==> config.mk <==
export PLATFORM = asap7
export DESIGN_NAME = output_interface
export DESIGN_NICKNAME = d
export VERILOG_FILES = /design/src/rtl/output_interface.sv
export SDC_FILE = /design/constraint.sdc
export NUM_CORES = 1
export LEC_CHECK = 0
export BUFFER_PORTS_ARGS = -buffer_cell BUFx2_ASAP7_75t_R
export CAP_MARGIN = 20
export CORE_MARGIN = 1.2
export CORE_UTILIZATION = 35
export CORNER = TC
export DETAILED_ROUTE_END_ITERATION = 12
export PLACE_DENSITY = 0.63
export SLEW_MARGIN = 40
export SYNTH_ARGS = -nofsm -noshare
export SYNTH_HDL_FRONTEND = slang
export SYNTH_SLANG_ARGS = --single-unit
export TNS_END_PERCENT = 20
==> constraint.sdc <==
# times in ps, capacitances in fF
create_clock -name clk -period 250 [get_ports clk]
set_input_delay 50 -clock clk [delete_from_list [all_inputs] [get_ports clk]]
set_output_delay 50 -clock clk [all_outputs]
set_load 2 [all_outputs]
==> src/rtl/output_interface.sv <==
// Ciphertext return path: captures a finished block on the engine's done edge
// and serialises it MSB-first over a valid/ack byte port, with one pending slot.
module output_interface #(
    parameter int BYTE_W      = 8,
    parameter int BLOCK_BYTES = 16
) (
    input  logic                          clk,
    input  logic                          rst_,
    input  logic                          transformer_done,
    input  logic [BYTE_W*BLOCK_BYTES-1:0] cipher_in,
    output logic [BYTE_W-1:0]             dout,
    output logic                          dout_valid,
    input  logic                          dout_ack,
    output logic                          tx_done,
    output logic                          ready,
    output logic                          overflow,
    input  logic                          ovf_clr
);

    localparam int BLOCK_W = BYTE_W * BLOCK_BYTES;
    localparam int CNT_W   = $clog2(BLOCK_BYTES);
    localparam logic [CNT_W-1:0] LAST = CNT_W'(BLOCK_BYTES - 1);

    typedef enum logic [1:0] {
        S_ID = 2'd0,
        S_TX = 2'd1,
        S_DN = 2'd2
    } state_t;

    state_t               state;
    logic [BLOCK_W-1:0]   shift;
    logic [BLOCK_W-1:0]   pend;
    logic                 pend_vld;
    logic [CNT_W-1:0]     cnt;
    logic                 done_q;
    logic                 rise;
    logic                 drop;

    assign rise = transformer_done && !done_q;
    // A rise outside idle can only be parked; with the slot already full it is lost.
    assign drop = rise && (state != S_ID) && pend_vld;

    always_ff @(posedge clk) begin
        if (rst_) begin
            state    <= S_ID;
            shift    <= '0;
            cnt      <= '0;
            pend     <= '0;
            pend_vld <= 1'b0;
            done_q   <= 1'b0;
            overflow <= 1'b0;
        end else begin
            done_q <= transformer_done;
            case (state)
                S_ID: begin
                    if (pend_vld) begin
                        shift <= pend;
                        cnt   <= '0;
                        state <= S_TX;
                        if (rise) begin
                            pend <= cipher_in;
                        end else begin
                            pend_vld <= 1'b0;
                        end
                    end else if (rise) begin
                        shift <= cipher_in;
                        cnt   <= '0;
                        state <= S_TX;
                    end
                end
                S_TX: begin
                    if (dout_ack) begin
                        if (cnt == LAST) begin
                            state <= S_DN;
                        end else begin
                            shift <= shift << BYTE_W;
                            cnt   <= cnt + CNT_W'(1);
                        end
                    end
                end
                S_DN: state <= S_ID;
                default: state <= S_ID;
            endcase

            if (rise && (state != S_ID) && !pend_vld) begin
                pend     <= cipher_in;
                pend_vld <= 1'b1;
            end

            if (drop) begin
                overflow <= 1'b1;
            end else if (ovf_clr) begin
                overflow <= 1'b0;
            end
        end
    end

    assign dout_valid = (state == S_TX);
    assign tx_done    = (state == S_DN);
    assign dout       = dout_valid ? shift[BLOCK_W-1 -: BYTE_W] : '0;
    assign ready      = !pend_vld;

endmodule

==> impl_metrics.ini, run 1 <==
[status]
outcome = complete, but fails checks
violations = setup timing

[clocking]
htree_levels = 1
cts_sinks = 265
clockBufferDepth = 3
cts_tree = built
root_buffer = BUFx8
clk_latency_ps = 87
cts_made_buffers = 17
path_clk_slew_ps = 16

[route]
firstDrtPassIters = 4
drc_errors = 0
wire_per_inst_um = 2.368
viasPerCell = 7.420
vias = 13860
wirelength_mm = 4.423
antenna_left = 0
drt-initial-drc-count = 343

[synth]
synth_simple_gate_area_frac = 0.1925
synth_compound_area_frac = 0.3298
synth_top_area_share = 0.4010
synth_comb_area_leader = compound AO/OA/AOI/OAI gates
synth_most_common_cell = NAND2x1
synth_area_leader_cell = DFFHQNx1
syn_area_um2 = 192.7
syn_nets = 1492
yosysSeqAreaShare = 0.4010
ys.flop_type = DFFHQNx1
synthXorXnorAreaFrac = 0.0009079
synth.distinct_cells = 30
ys_top_cells_by_count = NAND2x1 (267), DFFHQNx1 (265), OA211x2 (257)
synth_area_leaders = DFFHQNx1 (40%), OA211x2 (16%), NAND2x1 (12%)
synthArstFlopShare = 0
synth_fa_ha_area_frac = 0
syn_area_per_cell_um2 = 0.1418
ys_warn_count = 1
synth_seq_cells = 265
syn_inst = 1359

[worst_setup_path]
crit_slowest_cell = DFFHQNx1
path_cells = BUFx3 > NAND2x2 > BUFx12f > BUFx12f > NOR2x1 > BUFx3
crit_type = reg -> out
path_max_fanout = 5
setup.worst_path.end_class = output pin
critPathMaxStageDelay_ps = 57
crit_path_start_kind = flip-flop
required_ps = 200
crit_arrival_ps = 259

[finish]
syn2layout_area_growth_pct = 25.56
num-nets-final = 1819
fin_util = 0.4456
antennaDiodeCount = 0
layout-drive-gt1-share = 0.4534

[timing]
tightest_slew_ps = 80.30
setup_viol = 271
max-slew-margin-rel = 0.7491
max_freq_mhz = 3235
fin_ws_ps = -59.09
hold_violations = 0
fin_crit_ps = 309.1
slew_viol_final = 0
fin_hold_ws_ps = 6.678
finalCritPeriodShare = 1.236
fin_skew_ps = 8.878
rsz0062_at_grt = yes

[global_routing]
grt_pass1_wl_mm = 6.805
overflow = 0
grtUsageTotal = 0.07659
grt_pass1_vias = 12920
grt_max_degree = 39

[placement]
gp_congestion = 0.5436
dpl_worst_slack_ps = -24.35
dpl.hpwl_mm = 2.874
port_buffers = 144

[power_and_ir_drop]
power.density_cell_area_nw_per_um2 = 14610
vdd_drop_max_uv = 5383
p_leak_nw = 222.4
power_w = 0.003535

[worst_hold_path]
hp-class = in -> reg

[die]
num_io_pins = 145
dieHeight_um = 25.86
core-area_um2 = 542.9
placementRows = 86
die_x_um = 25.86
start_util = 0.3549
dieArea_um2 = 668.9

[flow_run]
maxCapViolCount = 0
-- what timing repair did --
action	CTS	global route
pin swaps	8	15
setup buffers	26	6
cloned	28	8
endpoints found under the setup margin	266	271
hold buffers	131	1
endpoints found under the hold margin	131	1
gates resized for setup	146	36
-- cells by family (layout without fill, tap and decap cells) --
kind of cell / after synthesis / count (layout)
compound gates: 516 / 516
simple gates: 422 / 422
flops: 265 / 265
buf+inv: 155 / 492
xor+xnor: 1 / 1
-- metrics by stage --
stage / instances / TNS [ps] / area [um2]
final: 1868 / -7586 / 242.0
after global routing: 1868 / -10079 / 242.0
after CTS: 1854 / -6714 / 239.0
after detailed placement: 1640 / -3500 / 208.0
after global placement: 1640 / -3599 / 208.0
after floorplan: 1359 / -3309 / 192.7
-- worst max-delay path, delay by kind of cell (launching register included) --
kind | cells | cell delay (ps)
buffers and inverters | 4 | 88
and+or+nand+nor | 2 | 26
DFF | 1 | 57
-- state kept, by name (all words and copies together) (netlist names) --
name	cells
shift	128
overflow	1
cnt	4
pend_vld	1
state	2
pend	128
done_q	1
-- placed cells by master, fill, tap and decap left out, types with 4 or more instances in the layout --
cell and n:
BUFx4f 10, BUFx4 8, NAND2x1 266, BUFx12f 54, OA211x2 257, BUFx2 268
DFFHQNx1 264, BUFx16f 14, INVx1 8, NOR2x1 123, NOR2x2 9, AOI211x1 120
AOI21x1 10, OR2x2 10, BUFx3 49, BUFx24 4, AO21x1 125, BUFx6f 65
-- final cells by class --
cell class | instances | area [um2]
Clock buffer | 28 | 7.582
Clock inverter | 1 | 0.3208
Timing Repair Buffer | 451 | 49.37
Tap cell | 172 | 5.016
Fill cell | 2500 | 301.0
Sequential cell | 265 | 77.30
Inverter | 12 | 0.6998
Multi-Input combinational cell | 939 | 101.7
-- per-layer routing --
layer	GRT usage	routed length (um)	vias to the layer above	share of wire
M1	-	-	5490	-
M2	0.1946	1895	7660	0.43
M3	0.1487	2130	604	0.48
M4	0.01218	268	106	0.061
M5	0.01776	129	0	0.029
M6	0	0	0	0
M7	0	0	-	0
-- where the power goes --
| group | internal [W] | switching [W] |
|---|---|---|
| Sequential | 0.00145 | 0.0000973 |
| Combinational | 0.000481 | 0.000394 |
| Clock | 0.000645 | 0.000467 |
-- path summary, 6_finish.rpt --
check,from,to,slack [ps],depth (start not counted)
hold reg to reg,shift[57]$_SDFFE_PP0P_,shift[57]$_SDFFE_PP0P_,57,1
setup / recovery,state[1]$_SDFFE_PP0P_,dout[3],-59,6
setup reg to reg,pend_vld$_SDFFE_PP0P_,shift[59]$_SDFFE_PP0P_,-37,8
hold / removal,dout_ack,state[1]$_SDFFE_PP0P_,7,3
Power figures use the tool's default switching activity.
==> run 2: changes to the inputs <==
Settings changed: CORE_ASPECT_RATIO set to 0.6, RECOVER_POWER set to 100.
==> run 2 against run 1 <==
The run still ends with setup timing unresolved. Routed wire length increased by 6.4%. Global-route usage increased by 0.39 points. Sequential share of layout area increased by 0.17 points. Setup slack got worse by 6.1 ps. Die area increased by 0.55%. Flip-flop and latch count unchanged. Non-clock buffer count increased by 1. Clock-buffer cell count decreased by 7. Critical path type unchanged.
==> impl_metrics.ini, run 2 (same netlist as run 1, synthesis figures left out) <==
[clocking]
cts_made_buffers = 15
clockBufferDepth = 3
cts_tree = built
htree_levels = 1
clk_latency_ps = 85
cts_sinks = 265
path_clk_slew_ps = 22
root_buffer = BUFx8

[die]
dieHeight_um = 20.58
dieArea_um2 = 672.6
placementRows = 66
num_io_pins = 145
die_x_um = 32.69
start_util = 0.3576
core-area_um2 = 538.9

[timing]
fin_crit_ps = 315.2
rsz0062_at_grt = yes
fin_hold_ws_ps = 0.9631
fin_ws_ps = -65.19
hold_violations = 0
tightest_slew_ps = 239.0
setup_viol = 272
max-slew-margin-rel = 0.2532
max_freq_mhz = 3173
slew_viol_final = 0
finalCritPeriodShare = 1.261
fin_skew_ps = 7.774

[worst_setup_path]
crit_type = reg -> out
path_cells = BUFx3 > NAND2x2 > BUFx6f > BUFx12f > NOR2x2 > BUFx6f
crit_start = state[1]$_SDFFE_PP0P_
ff2ff_path_depth = 10
rrSetupSlack_ps = -51
path_max_fanout = 7
critPathMaxStageDelay_ps = 57
crit_slowest_cell = DFFHQNx1
crit_top_cell = BUFx6f
setup.worst_path.end_class = output pin
r2r-end = shift[117]$_SDFFE_PP0P_
required_ps = 200
crit_arrival_ps = 265
crit_path_start_kind = flip-flop
reg2reg_from = state[0]$_SDFFE_PP0P_

[route]
wirelength_mm = 4.704
vias = 14310
antenna_left = 0
wire_per_inst_um = 2.530
drc_errors = 0
viasPerCell = 7.697
drt-initial-drc-count = 397
firstDrtPassIters = 3

[global_routing]
grt_pass1_vias = 13040
grt_max_degree = 47
grtUsageTotal = 0.08049
grt_pass1_wl_mm = 7.100
overflow = 0

[power_and_ir_drop]
p_leak_nw = 218.9
vdd_drop_max_uv = 4790
power.density_cell_area_nw_per_um2 = 14270

[placement]
placed_area_um2 = 207.8
dpl.hpwl_mm = 2.988
gp_congestion = 0.5419
port_buffers = 144

[worst_hold_path]
hp-class = in -> reg
hold_path_startpoint = cipher_in[59]
worstHoldEndpoint = pend[59]$_SDFFE_PP0P_
whs_path_depth = 2

[finish]
num-nets-final = 1818
fin_util = 0.4466
final_cell_mix = DFFHQNx1 (264), NAND2x1 (263), BUFx2 (263)
layout-drive-gt1-share = 0.4548
antennaDiodeCount = 0
final_common_cell = DFFHQNx1
finish.instance_area_um2 = 240.6
biggestRegsByFlops = pend: 128 flops, shift: 128 flops, cnt: 4 flops
syn2layout_area_growth_pct = 24.88

[status]
violations = setup timing
outcome = complete, but fails checks

[flow_run]
maxCapViolCount = 0
-- run 2: worst max-delay path, delay by kind of cell (launching register included) --
family	cells	cell delay, ps
buffers and inverters	4	97
and+or+nand+nor	2	24
DFF	1	57
-- run 2: worst max path at each step --
stage               slack [ps]  depth (start not counted)                     end
floorplan                  -19                          9   pend[16]$_SDFFE_PP0P_
global placement           -30                          7  shift[72]$_SDFFE_PP0P_
detailed placement         -26                          7  shift[89]$_SDFFE_PP0P_
CTS                        -67                          6                 dout[6]
global route               -76                          6                 dout[6]
finish                     -65                          6                 dout[6]
-- run 2: cell type report --
type,instances,area [um2]
Inverter,12,0.6707
Clock buffer,21,6.124
Tap cell,166,4.841
Clock inverter,4,0.3353
Multi-Input combinational cell,939,101.7
Fill cell,2517,298.2
Sequential cell,265,77.30
Timing Repair Buffer,452,49.67
-- run 2: metal layers --
layer  share of wire  routed length, um  vias to the layer above  global-route usage
M7                 0                  0                        -                   0
M6                 0                  0                        0                   0
M5             0.027                126                        0             0.01377
M4             0.078                368                      109             0.01738
M3              0.42               1993                      722              0.1382
M2              0.47               2215                     7991              0.2243
M1                 -                  -                     5486                   -
-- run 2: report_power, final --
group          switching, W  internal (W)  leakage [nW]
registers          0.000101       0.00145          59.6
logic              0.000405      0.000495           149
clock network      0.000455      0.000530          9.97
total              0.000962       0.00247           219
-- run 2: stage by stage --
stage | TNS, ps | cells | power [W] | worst slack [ps]
after floorplan | -3309 | 1359 | 0.002154 | -18.99
after global placement | -4247 | 1633 | 0.002284 | -29.84
after detailed placement | -4006 | 1633 | 0.002288 | -25.68
after CTS | -7646 | 1836 | 0.003414 | -67.26
after global routing | -11527 | 1859 | 0.003526 | -75.76
final | -9325 | 1859 | 0.003434 | -65.19
-- run 2: repair_timing --
action                                 4_1_cts  5_1_grt
resized for setup                          128       37
hold buffers                               126        3
pin swaps                                   12       18
endpoints found under the hold margin      126        3
setup endpoints to repair                  267      273
setup buffers                               27       16
gates cloned                                26       11
==> run 3: changes to the inputs <==
Settings changed: ABC_AREA set to 1, PLACE_DENSITY 0.63 to 0.62.
==> run 3 against run 2 <==
The flow still finishes with violations (setup timing). Final cell count increased by 53%. Combinational power rose by 71%. Hold slack improved by 2.9 ps. Sequential share of layout area is 8.1 points lower. Critical endpoint is now dout[4]. Routed wire length rose by 28%.
==> impl_metrics.ini, run 3 <==
[placement]
placed_area_um2 = 279.3
dpl.hpwl_mm = 4.249
dp_cells = 2500
port_buffers = 144
dpl_worst_slack_ps = -19.02
gp_congestion = 0.5496

[finish]
regArea_um2 = 77.30
finish.instance_area_um2 = 322.3
fin_util = 0.4516
n_fill_cell = 3473
layout-drive-gt1-share = 0.3159
syn2layout_area_growth_pct = 26.35
final_cell_mix = BUFx2 (392), INVx1 (391), OAI21x1 (382)
finalNonFillerCells = 2844
num-nets-final = 2778
final_common_cell = BUFx2
multi_input_area_um2 = 146.8
biggestRegsByFlops = pend: 128 flops, shift: 128 flops, cnt: 4 flops
antennaDiodeCount = 0

[synth]
syn_area_um2 = 255.1
synth_area_leaders = DFFHQNx1 (30%), OAI21x1 (17%), AOI21x1 (12%)
ys_warn_count = 1
syn_inst = 2149
synth_seq_cells = 265
ys.flop_type = DFFHQNx1
yosysSeqAreaShare = 0.3030
synth_most_common_cell = INVx1
synth.distinct_cells = 25
synth_area_leader_cell = DFFHQNx1
syn_area_per_cell_um2 = 0.1187
syn_nets = 2282
synthArstFlopShare = 0
synth_top_area_share = 0.3030
ys_top_cells_by_count = INVx1 (392), OAI21x1 (382), DFFHQNx1 (265)

[timing]
finalCritPeriodShare = 1.276
tns_ps = -12704
hold_violations = 0
rsz0062_at_grt = yes
fin_ws_ps = -68.96
fin_skew_ps = 8.985
slew_viol_final = 0
tightest_slew_ps = 147.5
fin_crit_ps = 319.0
max-slew-margin-rel = 0.5392
setup_viol = 273
max_freq_mhz = 3135

[die]
dieHeight_um = 23.31
die_x_um = 37.25
start_util = 0.3574
placementRows = 76
num_io_pins = 145
core-area_um2 = 713.6
dieArea_um2 = 868.3

[clocking]
root_buffer = BUFx8
clockBufferDepth = 3
clk_latency_ps = 88
cts_sinks = 265
htree_levels = 1
path_clk_slew_ps = 20
cts_tree = built
cts_made_buffers = 16

[route]
wl_m2_mm = 2.677
vias = 19000
drc_errors = 0
drt-initial-drc-count = 277
antenna_left = 0
wirelength_mm = 6.018
firstDrtPassIters = 4
viasPerCell = 6.679
wire_per_inst_um = 2.116
m4WireLength_um = 397
wl_m3_mm = 2.803

[worst_setup_path]
path_max_fanout = 6
crit_path_start_kind = flip-flop
crit_arrival_ps = 269
path_cells = BUFx6f > INVx6 > NAND2x2 > BUFx6f > BUFx12f > NOR2x2 > BUFx6f
crit_type = reg -> out
required_ps = 200
crit_slowest_cell = DFFHQNx1
critPathMaxStageDelay_ps = 56
cp_top_family = buffers and inverters
setup.worst_path.end_class = output pin
crit_top_cell = BUFx6f
cp_num_buf_inv = 5

[global_routing]
grtUsageTotal = 0.08113
grt_max_degree = 62
grt_pass1_wl_mm = 9.198
overflow = 0
grt_pass1_vias = 17870

[power_and_ir_drop]
vdd_drop_max_uv = 4934
power.density_cell_area_nw_per_um2 = 12570
p_leak_nw = 301.2

[worst_hold_path]
hp-class = in -> reg

[status]
outcome = complete, but fails checks
violations = setup timing

[flow_run]
maxCapViolCount = 0
## run 3: power by group
group | total [W] | internal, W | switching, W
Clock | 0.000970 | 0.000500 | 0.000470
Combinational | 0.00154 | 0.000675 | 0.000865
Sequential | 0.00154 | 0.00147 | 0.0000676
## run 3: layout make-up
cell class	count	area share
clock buffers	23	0.01841
clock inverters	3	0.0008144
inverters	396	0.05465
multi-input cells	1314	0.4554
flip-flops and latches	265	0.2399
well taps	191	0.01728
repair buffers	652	0.2135
## run 3: what timing repair did
action / in CTS / in global routing
gates resized for setup: 117 / 84
cloned: 11 / 13
endpoints found under the hold margin: 130 / 2
pin swaps: 32 / 119
endpoints found under the setup margin: 262 / 274
setup buffers: 24 / 20
hold buffers: 255 / 2
## run 3: final timing paths
path	start	endpoint	slack, ps	cells after the start
max reg2reg	state[1]$_SDFFE_PP0P_	pend[89]$_SDFFE_PP0P_	-63	11
max	state[0]$_SDFFE_PP0P_	dout[4]	-69	7
min reg2reg	cnt[3]$_SDFFE_PP0P_	cnt[3]$_SDFFE_PP0P_	55	1
min	cipher_in[50]	pend[50]$_SDFFE_PP0P_	4	4
## run 3: worst register-to-register path, stage by stage, from the launching register on
cell,delay (ps)
DFFHQNx1,61
BUFx3,30
BUFx12f,20
NAND2x2,11
BUFx3,21
AND2x4,20
NOR2x2,19
BUFx6f,27
BUFx12f,21
BUFx6f,36
OAI21x1,14
AOI21x1,15
## run 3: cells by family (layout without fill, tap and decap cells)
group | after synthesis | count (layout) | share of synthesized area
AND/OR/NAND/NOR | 656 | 656 | 0.2645
buffers and inverters | 570 | 1074 | 0.1301
AO/OA/AOI/OAI | 658 | 658 | 0.3024
flip-flops | 265 | 265 | 0.3030
## run 3: per-layer routing
| layer | vias up | part of all wire | GRT usage |
|---|---|---|---|
| M7 | - | 0 | 0 |
| M6 | 0 | 0 | 0 |
| M5 | 0 | 0.023 | 0.01226 |
| M4 | 123 | 0.066 | 0.01206 |
| M3 | 750 | 0.47 | 0.1554 |
| M2 | 10450 | 0.44 | 0.2139 |
| M1 | 7668 | - | - |
## run 3: metrics by stage
stage	total power, W	hold WS [ps]
CTS	0.003994	0.3397
floorplan	0.002615	53.52
global route	0.004173	1.262
detailed placement	0.002883	55.39
finish	0.004051	3.815
global placement	0.002868	55.08
